### src/rtl/adder_bist_pkg.sv
// Shared types, sizes and golden-sum function for the 2-bit adder self-test.
package adder_bist_pkg;

  localparam int VEC_W    = 5;
  localparam int NUM_VECS = 32;
  localparam int RES_W    = 3;

  typedef enum logic [1:0] {
    IDLE  = 2'd0,
    APPLY = 2'd1,
    CHECK = 2'd2,
    DONE  = 2'd3
  } state_t;

  // vec = {X2,X1,Y2,Y1,Cin}; result = {Cout,S2,S1}
  function automatic logic [RES_W-1:0] expected_sum(input logic [VEC_W-1:0] vec);
    return {1'b0, vec[4:3]} + {1'b0, vec[2:1]} + {2'b00, vec[0]};
  endfunction

endpackage

### src/rtl/adder_bist_cmp.sv
// Golden-model compare of one applied vector against the sampled adder response.
// Purely combinational; no flow control.
module adder_bist_cmp
  import adder_bist_pkg::*;
(
  input  logic [VEC_W-1:0] vec,
  input  logic [RES_W-1:0] res,
  output logic             mismatch
);

  assign mismatch = (res != expected_sum(vec));

endmodule

### src/rtl/adder_bist_ctrl.sv
// Exhaustive self-test sequencer for the 2-bit ripple-carry adder.
// Each vector takes SETTLE_CYCLES+1 cycles; start is ignored while a run is busy.
module adder_bist_ctrl
  import adder_bist_pkg::*;
#(
  parameter int SETTLE_CYCLES = 2
) (
  input  logic       clk,
  input  logic       rst,
  input  logic       start,
  output logic       X2,
  output logic       X1,
  output logic       Y2,
  output logic       Y1,
  output logic       Cin,
  input  logic       S2,
  input  logic       S1,
  input  logic       Cout,
  output logic       busy,
  output logic       done,
  output logic       pass,
  output logic [5:0] fail_count,
  output logic [4:0] first_fail_vec
);

  localparam logic [3:0]       SETTLE_LAST = 4'(SETTLE_CYCLES - 1);
  localparam logic [VEC_W-1:0] LAST_VEC    = VEC_W'(NUM_VECS - 1);

  state_t           state, state_nxt;
  logic [VEC_W-1:0] vec, vec_nxt;
  logic [3:0]       cnt, cnt_nxt;
  logic [5:0]       fc_nxt;
  logic [4:0]       ff_nxt;
  logic             mismatch;

  adder_bist_cmp u_cmp (
    .vec      (vec),
    .res      ({Cout, S2, S1}),
    .mismatch (mismatch)
  );

  always_ff @(posedge clk) begin
    if (rst) begin
      state          <= IDLE;
      vec            <= '0;
      cnt            <= '0;
      fail_count     <= '0;
      first_fail_vec <= '0;
    end else begin
      state          <= state_nxt;
      vec            <= vec_nxt;
      cnt            <= cnt_nxt;
      fail_count     <= fc_nxt;
      first_fail_vec <= ff_nxt;
    end
  end

  always_comb begin
    state_nxt = state;
    vec_nxt   = vec;
    cnt_nxt   = cnt;
    fc_nxt    = fail_count;
    ff_nxt    = first_fail_vec;
    case (state)
      IDLE, DONE: begin
        if (start) begin
          state_nxt = APPLY;
          vec_nxt   = '0;
          cnt_nxt   = '0;
          fc_nxt    = '0;
          ff_nxt    = '0;
        end
      end
      APPLY: begin
        if (cnt == SETTLE_LAST) begin
          state_nxt = CHECK;
        end else begin
          cnt_nxt = cnt + 4'd1;
        end
      end
      CHECK: begin
        if (mismatch) begin
          fc_nxt = fail_count + 6'd1;
          if (fail_count == 6'd0) begin
            ff_nxt = vec;
          end
        end
        if (vec == LAST_VEC) begin
          state_nxt = DONE;
        end else begin
          state_nxt = APPLY;
          vec_nxt   = vec + 5'd1;
          cnt_nxt   = '0;
        end
      end
      default: state_nxt = IDLE;
    endcase
  end

  assign busy = (state == APPLY) || (state == CHECK);
  assign done = (state == DONE);
  assign pass = done && (fail_count == 6'd0);

  // Drive lines rest at zero outside a run so the adder sees a quiet input.
  assign {X2, X1, Y2, Y1, Cin} = busy ? vec : 5'd0;

endmodule

### config.mk
export PLATFORM = asap7
export DESIGN_NAME = adder_bist_ctrl
export DESIGN_NICKNAME = d
export VERILOG_FILES = /design/src/rtl/adder_bist_pkg.sv /design/src/rtl/adder_bist_cmp.sv /design/src/rtl/adder_bist_ctrl.sv
export SDC_FILE = /design/constraint.sdc
export NUM_CORES = 1
export LEC_CHECK = 0
export ABC_AREA = 1
export BUFFER_PORTS_ARGS = -buffer_cell BUFx2_ASAP7_75t_R
export CAP_MARGIN = 20
export CORE_MARGIN = 1
export CORE_UTILIZATION = 45
export CORNER = TC
export DETAILED_ROUTE_END_ITERATION = 6
export HOLD_SLACK_MARGIN = 5.0
export PLACE_DENSITY_LB_ADDON = 0.25
export SLEW_MARGIN = 10
export SYNTH_ARGS = -nofsm -noshare
export SYNTH_HDL_FRONTEND = slang
export SYNTH_SLANG_ARGS = --single-unit
### constraint.sdc
# times in ps, capacitances in fF
create_clock -name clk -period 390 [get_ports clk]
set_clock_uncertainty 20 [all_clocks]
set_input_delay 19.5 -clock clk [delete_from_list [all_inputs] [get_ports clk]]
set_output_delay 19.5 -clock clk [all_outputs]
set_load 0.5 [all_outputs]
### asap7_excerpts/config.mk
# Excerpt of asap7/config.mk
# The design's config.mk overrides what is set with ?=.
export DONT_USE_CELLS          = *x1p*_ASAP7* *xp*_ASAP7*
export DONT_USE_CELLS          += SDF* ICG*
export PLACE_DENSITY ?= 0.60
export MIN_ROUTING_LAYER       ?= M2
export MIN_CLK_ROUTING_LAYER   ?= M4
export MAX_ROUTING_LAYER       ?= M7
### asap7_excerpts/tech.lef
# Excerpt of asap7/lef/asap7_tech_1x_201209.lef
LAYER M2
  TYPE ROUTING ;
  DIRECTION HORIZONTAL ;
  WIDTH 0.018 ;
  PITCH 0.045 0.036 ;
END M2
LAYER M3
  TYPE ROUTING ;
  DIRECTION VERTICAL ;
  PITCH 0.036 ;
  WIDTH 0.018 ;
END M3
LAYER M4
  TYPE ROUTING ;
  DIRECTION HORIZONTAL ;
  PITCH 0.048 ;
  WIDTH 0.024 ;
END M4
LAYER M5
  TYPE ROUTING ;
  DIRECTION VERTICAL ;
  PITCH 0.048 ;
  WIDTH 0.024 ;
END M5
LAYER M6
  TYPE ROUTING ;
  DIRECTION HORIZONTAL ;
  PITCH 0.064 ;
  WIDTH 0.032 ;
END M6
LAYER M7
  TYPE ROUTING ;
  DIRECTION VERTICAL ;
  PITCH 0.064 ;
  WIDTH 0.032 ;
  TYPE ROUTING ;
  DIRECTION VERTICAL ;
END M7
# Excerpt of asap7/lef/asap7sc7p5t_28_R_1x_220121a.lef
SITE asap7sc7p5t
  CLASS CORE ;
  SIZE 0.054 BY 0.270 ;
END asap7sc7p5t
### asap7_excerpts/setRC.tcl
# Excerpt of asap7/setRC.tcl
# Resistance in kohm and capacitance in fF, per um of wire. Final timing uses extracted values instead.
set_layer_rc -layer M2 -resistance 4.62311E-02 -capacitance 1.84542E-01
set_layer_rc -layer M3 -resistance 3.63251E-02 -capacitance 1.53955E-01
set_layer_rc -layer M4 -resistance 2.03083E-02 -capacitance 1.89434E-01
set_layer_rc -layer M5 -resistance 1.93005E-02 -capacitance 1.71593E-01
set_layer_rc -layer M6 -resistance 1.18619E-02 -capacitance 1.76146E-01
set_layer_rc -layer M7 -resistance 1.25311E-02 -capacitance 1.47030E-01
set_wire_rc -signal -resistance 3.23151E-02 -capacitance 1.73323E-01
set_wire_rc -clock -resistance 5.13971E-02 -capacitance 1.44549E-01
### asap7_excerpts/cells.lib
/* Parts of the Liberty data used for synthesis and timing (excerpt, values as in the source). It
   holds, for a selection of cell families, the type with the most total area after synthesis. It
   also covers part of the worst setup path after layout. Some of that path's arcs have their delay
   table, with only the index points near the path's slews and loads. Of an arc's conditions, only
   those that set its delay on the path are kept. Units and nominal conditions, the same in each
   file, are given once. Everything else is left out. */
/* asap7/lib/NLDM/asap7sc7p5t_AO_RVT_TT_nldm_211120.lib.gz */
library (asap7sc7p5t_AO_RVT_TT_nldm_211120) {
  delay_model : table_lookup;
  capacitive_load_unit (1,ff);
  leakage_power_unit : "1pW";
  time_unit : "1ps";
  voltage_unit : "1V";
  nom_temperature : 25;
  nom_voltage : 0.7;
  operating_conditions (PVT_0P7V_25C) {
    process : 1;
    temperature : 25;
    voltage : 0.7;
  }
  lu_table_template (delay_template_7x7_x1) {
    variable_1 : input_net_transition;
    variable_2 : total_output_net_capacitance;
  }
  cell (AOI21x1_ASAP7_75t_R) {
    area : 0.11664;
    leakage_power () {
      value : 126.959;
    }
    pin (Y) {
      direction : output;
      function : "(!A1 * !B) + (!A2 * !B)";
      timing () {
        related_pin : "A2";
        timing_sense : negative_unate;
        timing_type : combinational;
        cell_rise (delay_template_7x7_x1) {
          index_1 ("5, 10, 20, 40");
          index_2 ("0.36, 0.72, 1.44, 2.88, 5.76, 11.52");
          values ( \
            "8.81627, 10.2534, 13.0825, 18.6841, 29.846, 52.1161", \
            "10.205, 11.6247, 14.4887, 20.0967, 31.2791, 53.5571", \
            "12.4691, 14.1163, 17.1697, 22.8172, 33.9947, 56.2696", \
            "15.6743, 17.6764, 21.3561, 27.8388, 39.3208, 61.6117" \
          );
        }
      }
    }
    pin (A1) {
      direction : input;
      capacitance : 1.11252;
      rise_capacitance : 1.09883;
      fall_capacitance : 1.11252;
    }
    pin (A2) {
      direction : input;
      capacitance : 0.963289;
      rise_capacitance : 0.963289;
      fall_capacitance : 0.962465;
    }
    pin (B) {
      direction : input;
      capacitance : 1.13437;
      rise_capacitance : 1.13437;
      fall_capacitance : 1.1324;
    }
  }
}
/* asap7/lib/NLDM/asap7sc7p5t_INVBUF_RVT_TT_nldm_220122.lib.gz */
library (asap7sc7p5t_INVBUF_RVT_TT_nldm_211120) {
  lu_table_template (delay_template_7x7_x1) {
    variable_1 : input_net_transition;
    variable_2 : total_output_net_capacitance;
  }
  cell (INVx1_ASAP7_75t_R) {
    area : 0.04374;
    pin (Y) {
      direction : output;
      function : "!A";
      timing () {
        related_pin : "A";
        timing_sense : negative_unate;
        timing_type : combinational;
        cell_fall (delay_template_7x7_x1) {
          index_1 ("20, 40, 80");
          index_2 ("1.44, 2.88, 5.76");
          values ( \
            "13.3743, 18.4017, 27.697", \
            "17.8226, 24.5832, 35.049", \
            "23.7179, 33.1966, 47.1425" \
          );
        }
      }
    }
    pin (A) {
      direction : input;
      capacitance : 0.619928;
      rise_capacitance : 0.619928;
      fall_capacitance : 0.619647;
    }
  }
}
/* asap7/lib/NLDM/asap7sc7p5t_OA_RVT_TT_nldm_211120.lib.gz */
library (asap7sc7p5t_OA_RVT_TT_nldm_211120) {
  cell (OAI21x1_ASAP7_75t_R) {
    area : 0.11664;
    leakage_power () {
      value : 140.085;
    }
    pin (Y) {
      direction : output;
      function : "(!A1 * !A2) + (!B)";
    }
    pin (A1) {
      direction : input;
      capacitance : 1.1124;
      rise_capacitance : 1.1124;
      fall_capacitance : 1.09705;
    }
    pin (A2) {
      direction : input;
      capacitance : 0.952497;
      rise_capacitance : 0.952497;
      fall_capacitance : 0.952422;
    }
    pin (B) {
      direction : input;
      capacitance : 1.25069;
      rise_capacitance : 1.24855;
      fall_capacitance : 1.25069;
    }
  }
}
/* asap7/lib/NLDM/asap7sc7p5t_SEQ_RVT_TT_nldm_220123.lib */
library (asap7sc7p5t_SEQ_RVT_TT_nldm_220123) {
  cell (DFFHQNx1_ASAP7_75t_R) {
    area : 0.2916;
    leakage_power () {
      value : 229.737;
    }
    pin (QN) {
      direction : output;
      function : "IQN";
    }
    pin (CLK) {
      direction : input;
      capacitance : 0.474736;
      rise_capacitance : 0.474467;
      fall_capacitance : 0.474736;
    }
    pin (D) {
      direction : input;
      capacitance : 0.558822;
      rise_capacitance : 0.558822;
      fall_capacitance : 0.555706;
    }
    ff (IQN,IQNN) {
      clocked_on : "CLK";
      next_state : "!D";
    }
  }
}
/* asap7/lib/NLDM/asap7sc7p5t_SIMPLE_RVT_TT_nldm_211120.lib.gz */
library (asap7sc7p5t_SIMPLE_RVT_TT_nldm_211120) {
  lu_table_template (delay_template_7x7_x1) {
    variable_1 : input_net_transition;
    variable_2 : total_output_net_capacitance;
  }
  cell (FAx1_ASAP7_75t_R) {
    area : 0.20412;
    pin (CON) {
      direction : output;
      function : "(!A * !B) + (!A * !CI) + (!B * !CI)";
      timing () {
        related_pin : "B";
        timing_sense : negative_unate;
        timing_type : combinational;
        when : "(!A * CI)";
        cell_rise (delay_template_7x7_x1) {
          index_1 ("20, 40, 80");
          index_2 ("0.72, 1.44, 2.88");
          values ( \
            "25.1712, 31.0582, 42.4856", \
            "31.3969, 37.3889, 48.8179", \
            "40.8673, 48.7859, 62.1696" \
          );
        }
      }
    }
    pin (SN) {
      direction : output;
      function : "(A * B * !CI) + (A * !B * CI) + (!A * B * CI) + (!A * !B * !CI)";
    }
    pin (A) {
      direction : input;
      capacitance : 1.82696;
      rise_capacitance : 1.82329;
      fall_capacitance : 1.82696;
    }
    pin (B) {
      direction : input;
      capacitance : 1.99671;
      rise_capacitance : 1.99586;
      fall_capacitance : 1.99671;
    }
    pin (CI) {
      direction : input;
      capacitance : 1.49446;
      rise_capacitance : 1.4923;
      fall_capacitance : 1.49446;
    }
  }
  cell (NAND2x1_ASAP7_75t_R) {
    area : 0.08748;
    leakage_power () {
      value : 91.2355;
    }
    pin (Y) {
      direction : output;
      function : "(!A) + (!B)";
    }
    pin (A) {
      direction : input;
      capacitance : 0.990183;
      rise_capacitance : 0.990183;
      fall_capacitance : 0.953971;
    }
    pin (B) {
      direction : input;
      capacitance : 0.990331;
      rise_capacitance : 0.988843;
      fall_capacitance : 0.990331;
    }
  }
  cell (NAND3x1_ASAP7_75t_R) {
    area : 0.16038;
    pin (Y) {
      direction : output;
      function : "(!A) + (!B) + (!C)";
      timing () {
        related_pin : "A";
        timing_sense : negative_unate;
        timing_type : combinational;
        cell_fall (delay_template_7x7_x1) {
          index_1 ("40, 80, 160");
          index_2 ("0.72, 1.44, 2.88");
          values ( \
            "13.0771, 16.8545, 22.8364", \
            "15.7842, 20.8201, 29.0211", \
            "18.0576, 25.0637, 36.195" \
          );
        }
      }
    }
    pin (A) {
      direction : input;
      capacitance : 1.29358;
      rise_capacitance : 1.29249;
      fall_capacitance : 1.29358;
    }
    pin (B) {
      direction : input;
      capacitance : 1.26033;
      rise_capacitance : 1.26033;
      fall_capacitance : 1.20717;
    }
    pin (C) {
      direction : input;
      capacitance : 1.208;
      rise_capacitance : 1.208;
      fall_capacitance : 1.14982;
    }
  }
  cell (NOR2x1_ASAP7_75t_R) {
    area : 0.08748;
    leakage_power () {
      value : 82.0628;
    }
    pin (Y) {
      direction : output;
      function : "(!A * !B)";
      timing () {
        related_pin : "A";
        timing_sense : negative_unate;
        timing_type : combinational;
        cell_fall (delay_template_7x7_x1) {
          index_1 ("10, 20");
          index_2 ("0.72, 1.44, 2.88");
          values ( \
            "10.4794, 12.9493, 17.715", \
            "13.661, 16.4268, 21.2972" \
          );
        }
      }
    }
    pin (A) {
      direction : input;
      capacitance : 1.00136;
      rise_capacitance : 0.963743;
      fall_capacitance : 1.00136;
    }
    pin (B) {
      direction : input;
      capacitance : 1.01718;
      rise_capacitance : 1.01718;
      fall_capacitance : 1.01471;
    }
  }
  cell (XNOR2x2_ASAP7_75t_R) {
    area : 0.16038;
    pin (Y) {
      direction : output;
      function : "(A * B) + (!A * !B)";
      timing () {
        related_pin : "A";
        timing_sense : negative_unate;
        timing_type : combinational;
        when : "!B";
        cell_rise (delay_template_7x7_x1) {
          index_1 ("10, 20, 40, 80");
          index_2 ("1.44, 2.88");
          values ( \
            "30.276, 33.5852", \
            "32.8098, 36.1155", \
            "36.9053, 40.2208", \
            "42.6232, 45.9272" \
          );
        }
      }
    }
    pin (A) {
      direction : input;
      capacitance : 0.972655;
      rise_capacitance : 0.968393;
      fall_capacitance : 0.972655;
    }
    pin (B) {
      direction : input;
      capacitance : 0.940348;
      rise_capacitance : 0.940348;
      fall_capacitance : 0.83577;
    }
  }
}
Yosys cells after proc, flatten, opt, wreduce, memory -nomap -nowiden

Index checks and enable logic that the tools add are counted.

Bits in registers: 22
Input port bits: 6

Add/sub/neg operators: 5
Equal/unequal tests: 12
Multiplexer cells: 18
Reduce and logical (&&, ||, !) cells: 11

Operators by type and width:

| cell                  | count |
|---|---|
| $mux W5               | 5 |
| $pmux W5 S2           | 2 |
| $mux W4               | 3 |
| $mux W6               | 2 |
| $ne A2 B2 Y1 const B  | 6 |
| $pmux W4 S3           | 1 |
| $pmux W6 S2           | 1 |
| $reduce_and A3 Y1     | 3 |
| $add A6 B1 Y6 const B | 1 |
| $logic_not A6 Y1      | 1 |
| $mux W2               | 3 |
| $pmux W2 S3           | 1 |
| $add A5 B1 Y5 const B | 1 |
| $eq A5 B5 Y1 const B  | 1 |
| $add A4 B1 Y4 const B | 1 |
| $eq A2 B2 Y1 const B  | 2 |
| $eq A4 B1 Y1 const B  | 1 |
| $reduce_and A4 Y1     | 1 |
| $add A2 B2 Y3         | 1 |
| $add A3 B1 Y3         | 1 |
| $ne A3 B3 Y1          | 1 |
| $eq A2 B1 Y1 const B  | 1 |
| $logic_not A2 Y1      | 1 |
| $reduce_and A2 Y1     | 1 |
| 4 further kinds       | 4 |

Longest topological paths before layout

Depth after elaboration: 5
Gate-level depth with buffers: 11
Mapped depth without buffers: 11

Hierarchy

A second synthesis with hierarchy kept.

Cells, all modules: 186
Area, all modules: 22.468 sq um

Modules (own cells, without submodules):

| module          | times used | cells an instance | area each (sq um) |
|---|---|---|---|
| adder_bist_ctrl | 1          | 178               | 21.170 |
| adder_bist_cmp  | 1          | 8                 | 1.298 |

Worst setup path after synthesis

Ideal clock, no wire load.

Kind: register -> register
Start point: reg vec[0]
End point: reg fail_count[1]
Setup time: 20.4 ps
Arrival: 343.4 ps
Setup slack: 6.2 ps
Cell stages (with the launch flop): 11
Buffers on the path: 0
Clock period less this slack: 383.8 ps
Cell sequence: DFFHQNx1 -> INVx1 -> FAx1 -> INVx1 -> FAx1 -> XNOR2x2 -> INVx1 -> NAND2x1 -> OAI21x1 -> NAND2x1 -> AND3x1

Longest elaborated chain between the ends: 4

RTL lines:

| element                     | line                  | text |
|---|---|---|
| start: declaration          | adder_bist_ctrl.sv:30 | `logic [VEC_W-1:0] vec, vec_nxt;` |
| start signal: assignment    | adder_bist_ctrl.sv:51 | `vec <= vec_nxt;` |
| $add A3 B1 Y3               | adder_bist_pkg.sv:17  | `return {1'b0, vec[4:3]} + {1'b0, vec[2:1]} + {2'b00, vec[0]};` |
| $ne A3 B3 Y1                | adder_bist_cmp.sv:11  | `assign mismatch = (res != expected_sum(vec));` |
| $ne A2 B2 Y1 (no line)      | n/a                   |  |
| $reduce_and A3 Y1 (no line) | n/a                   |  |
| end signal: assignment      | adder_bist_ctrl.sv:53 | `fail_count <= fc_nxt;` |
| end: declaration            | adder_bist_ctrl.sv:22 | `output logic [5:0] fail_count,` |

No other way between the ends.
A chain may end at the register's enable or synchronous reset.

Final worst setup path

Start point: reg vec[1]
End point: reg first_fail_vec[0]

Longest elaborated chain between the ends: 5

RTL lines:

| element                     | line                  | text |
|---|---|---|
| $add A2 B2 Y3               | adder_bist_pkg.sv:17  |  |
| $add A3 B1 Y3               | adder_bist_pkg.sv:17  |  |
| $ne A3 B3 Y1                | adder_bist_cmp.sv:11  |  |
| $ne A2 B2 Y1 (no line)      | n/a                   |  |
| $reduce_and A4 Y1 (no line) | n/a                   |  |
| end signal: assignment      | adder_bist_ctrl.sv:54 | `first_fail_vec <= ff_nxt;` |
| end: declaration            | adder_bist_ctrl.sv:23 | `output logic [4:0] first_fail_vec` |

No other way between the ends.

Cells and area after synthesis, for the excerpt's cell types

Instances and area:

| cell type                     | count | total area (sq um) |
|---|---|---|
| DFFHQNx1                      | 22    | 6.415 |
| AOI21x1                       | 25    | 2.916 |
| NAND2x1                       | 22    | 1.925 |
| NOR2x1                        | 20    | 1.750 |
| OAI21x1                       | 14    | 1.633 |
| NAND3x1                       | 8     | 1.283 |
| INVx1                         | 29    | 1.268 |
| FAx1                          | 2     | 0.408 |
| XNOR2x2                       | 2     | 0.321 |
| types not in the excerpt (14) | 49    | 5.118 |
| total                         | 193   | 23.036 |

Slew, load and delay along the final worst setup path

Extracted parasitics: loads include the wires, and delays are computed at the effective capacitance, not at the whole load.

Kind: register -> register
Launch clock arrival: 49.4 ps

Arcs:

| cell type | arc       | edges        | wire delay to the input (ps) | input slew (ps) | fanout | load (fF) | arc delay (ps) | arrival at the output (ps) |
|---|---|---|---|---|---|---|---|---|
| DFFHQNx1  | CLK to QN | rise to rise | 0.0                          | 39.5            | 2      | 1.38      | 61.6           | 111.0 |
| INVx1     | A to Y    | rise to fall | 0.0                          | 24.0            | 2      | 2.70      | 18.9           | 130.0 |
| FAx1      | B to CON  | fall to rise | 0.1                          | 23.5            | 1      | 0.69      | 26.1           | 156.2 |
| INVx1     | A to Y    | rise to fall | 0.0                          | 35.0            | 1      | 1.60      | 17.3           | 173.5 |
| FAx1      | CI to CON | fall to rise | 0.2                          | 19.4            | 4      | 3.09      | 41.8           | 215.5 |
| FAx1      | CON to SN | rise to fall | 0.0                          | 73.6            | 1      | 1.01      | 25.5           | 241.1 |
| XNOR2x2   | A to Y    | fall to rise | 0.1                          | 35.0            | 3      | 2.65      | 38.6           | 279.8 |
| NOR2x1    | A to Y    | rise to fall | 0.1                          | 18.2            | 1      | 1.02      | 14.2           | 294.0 |
| AOI21x1   | A2 to Y   | fall to rise | 0.1                          | 14.1            | 9      | 10.11     | 48.7           | 342.8 |
| NAND3x1   | A to Y    | rise to fall | 1.3                          | 97.5            | 1      | 1.21      | 19.9           | 364.0 |
| AOI21x1   | A2 to Y   | fall to rise | 0.1                          | 27.5            | 1      | 0.67      | 15.2           | 379.3 |

Arrival: 379.4 ps
Required time: 404.2 ps
Setup slack: 24.9 ps

==> impl_metrics.tcl <==
set metrics [dict create \
    n_fill_cell 295 \
    required_ps 404 \
    clkSlewWorstSetupHoldPaths_ps 40 \
    post-route-cell-area_sq_um 27.6 \
    worstPathBufferInverterCount 2 \
    port_buffers 24 \
    die_area_sq_um 83.8 \
    setup_violations 0 \
    routedWlPerCell_um 1.39 \
    arrival_ps 379 \
    antenna_cells 0 \
    hold_viol_final 0 \
    yosys-top-cells-area "DFFHQNx1 (28%), AOI21x1 (13%), NAND2x1 (8.4%), NOR2x1 (7.6%), OAI21x1 (7.1%)" \
    end_kind "flop" \
    fp.dieW_um 9.15 \
    cts_num_sinks 22 \
    die_h_um 9.15 \
    synth-seq-area-share_pct 27.8 \
    grt_usage_pct 6.15 \
    tns_ps 0 \
    fmax_mhz 2740 \
    yosysWarningCount 1 \
    power_density_nw_per_um2 5230 \
    crit_family "adder cells" \
    nets 241 \
    min_from "rst" \
    ant_nets 0 \
    area_delta_synth_final_pct 19.7 \
    cp_slowest_stage_delay_ps 67 \
    drc 0 \
    drv_slew 0 \
    worst_slew_pin_slew_ps 97.5 \
    hpwl_um 314 \
    clockRootBuffer "BUFx2" \
    clock_path_buffers 2 \
    period_share_pct 93.6 \
    viasPerCell 5.67 \
    outcome "finished clean" \
    place_area_sq_um 26.7 \
    cts_tree "done" \
    via_count 1610 \
    grt_pass1_wl_um 678 \
    worst-setup-path-type "flop to flop" \
    drive_above_1_share_pct 29.7 \
    grt_max_degree 13 \
    ir_worst_vdd_v 0.00137 \
    final_core_util_pct 55.1 \
    wl_um 396 \
    critPathLaunch "vec[1]$_SDFFE_PP0P_" \
    synthArstFlopShare_pct 0 \
    synth_top_flop_cell "DFFHQNx1" \
    drtIter0Drc 33 \
    wl_m2_um 157 \
    post_synth_num_cell_types 23 \
    yosys-top-cells-count "INVx1 (29), AOI21x1 (25), DFFHQNx1 (22), NAND2x1 (22), NOR2x1 (20)" \
    avgSynthCellArea_sq_um 0.119 \
    grt_pass1_vias 1551 \
    synth_nets 201 \
    start_kind "flop" \
    cap_violations 0 \
    start_util_pct 46.0 \
    dr.pass1.iters 2 \
    cts_buffers 3 \
    globalRouteOverflowTotal 0 \
    finalCriticalPeriod_ps 365 \
    htreeDepth 1 \
    yosys.area.top_type_share_pct 27.8 \
    hp-class "input port to flop" \
    routed-wl-m4_um 25 \
    insertion_delay_ps 49 \
    cp_slowest_cell "FAx1" \
    leakagePower_uw 0.0242 \
    synth_top_cell_by_area "DFFHQNx1" \
    core-area_sq_um 50.0 \
    cp_max_fo 9 \
    synth_most_common_cell "INVx1" \
    num_rows 26 \
    gp_congestion 0.503 \
    cts_setup_buffers 0 \
    wl_m3_um 200 \
    syn_inst 193 \
    pin_count 25 \
    ys_seq_elements 22 \
    syn_area_sq_um 23.0 \
    crit_chain "INVx1 > FAx1 > INVx1 > FAx1 > XNOR2x2 > NOR2x1 > AOI21x1 > NAND3x1 > AOI21x1" \
    rsz0062_at_grt "false" \
    maxSlewHeadroom_pct 69.5 \
    regToRegStartpoint "vec[1]$_SDFFE_PP0P_" \
]
## layout make-up
class                   instances  area, sq um  area share, %
inverters                      32         1.49           5.39
repair buffers                 36         2.71           9.84
multi-input cells             138         15.1           54.8
clock buffers                   4        0.335           1.22
well taps                      52         1.52           5.50
flip-flops and latches         22         6.42           23.3
## repair_timing
item | CTS | global route
endpoints found under the hold margin | 18 | 0
setup endpoints to repair | 0 | 1
gates resized for setup | 0 | 0
hold buffers | 6 | 0
## tightest hold or removal path, cell delays in order
cell and delay, ps:
BUFx2 13, BUFx2 16, BUFx2 22, AO21x1 17, NOR2x1 8
## layout by cell type, fill, tap and decap left out
cell	synthesis	layout
BUFx3	0	6
DFFHQNx1	22	22
AND3x1	1	1
NOR2x1	20	20
AND2x2	10	10
XOR2x2	4	4
NOR2x2	3	3
AO21x1	12	12
OA21x2	3	3
INVx2	1	1
INVx1	29	29
INVx3	1	1
INVx4	1	1
BUFx2	2	33
NOR3x1	2	2
NAND3x1	8	8
OR3x1	4	4
NAND2x1	22	22
BUFx4f	0	1
AND4x1	1	1
XNOR2x2	2	2
NAND2x2	4	4
FAx1	2	2
AOI21x1	25	25
OAI21x1	14	15
## metal layers
metal / global-route usage (%) / share of wire (%) / up-vias
M1: - / - / 691
M2: 13.5 / 40 / 841
M3: 12.5 / 51 / 60
M4: 1.82 / 6.3 / 18
M5: 1.80 / 3.3 / 0
M6: 0 / 0 / 0
M7: 0 / 0 / -
## metrics by stage
step | setup slack (ps) | hold slack [ps] | power, uW | cells
5_1_grt | 5.56 | 6.55 | 149 | 284
6_report | 24.9 | 6.77 | 144 | 284
4_1_cts | 18.1 | 5.30 | 145 | 283
3_5_place_dp | 22.3 | 42.0 | 112 | 273
3_3_place_gp | 25.9 | 42.4 | 112 | 273
2_1_floorplan | 6.17 | 12.7 | 106 | 193
## registers in the layout, summed over array words and instances (netlist names)
name	count
cnt	4
fail_count	6
first_fail_vec	5
state	2
vec	5
## power breakdown
group | internal [uW] | leakage, uW | switching (uW) | total (uW)
Clock | 12.6 | 0.000341 | 21.0 | 33.7
Sequential | 68.8 | 0.00484 | 3.01 | 71.8
Combinational | 13.1 | 0.0191 | 25.7 | 38.8
Total | 94.5 | 0.0242 | 49.8 | 144
## worst paths after layout
path	cells after the start	slack, ps	end
setup / recovery	9	25	first_fail_vec[0]$_SDFFE_PP0P_
hold / removal	5	7	fail_count[2]$_SDFFE_PP0P_
setup reg to reg	9	25	first_fail_vec[0]$_SDFFE_PP0P_
hold reg to reg	3	43	first_fail_vec[4]$_SDFFE_PP0P_
## logic make-up after synthesis
logic type      after synthesis  share of synthesized area [%]
compound gates               54                           25.6
buf+inv                      34                           7.09
xor+xnor                      6                           4.18
fa+ha+maj                     2                           1.77
simple gates                 75                           33.5
flops                        22                           27.8
Note: power is estimated with default switching activity, not from simulation.
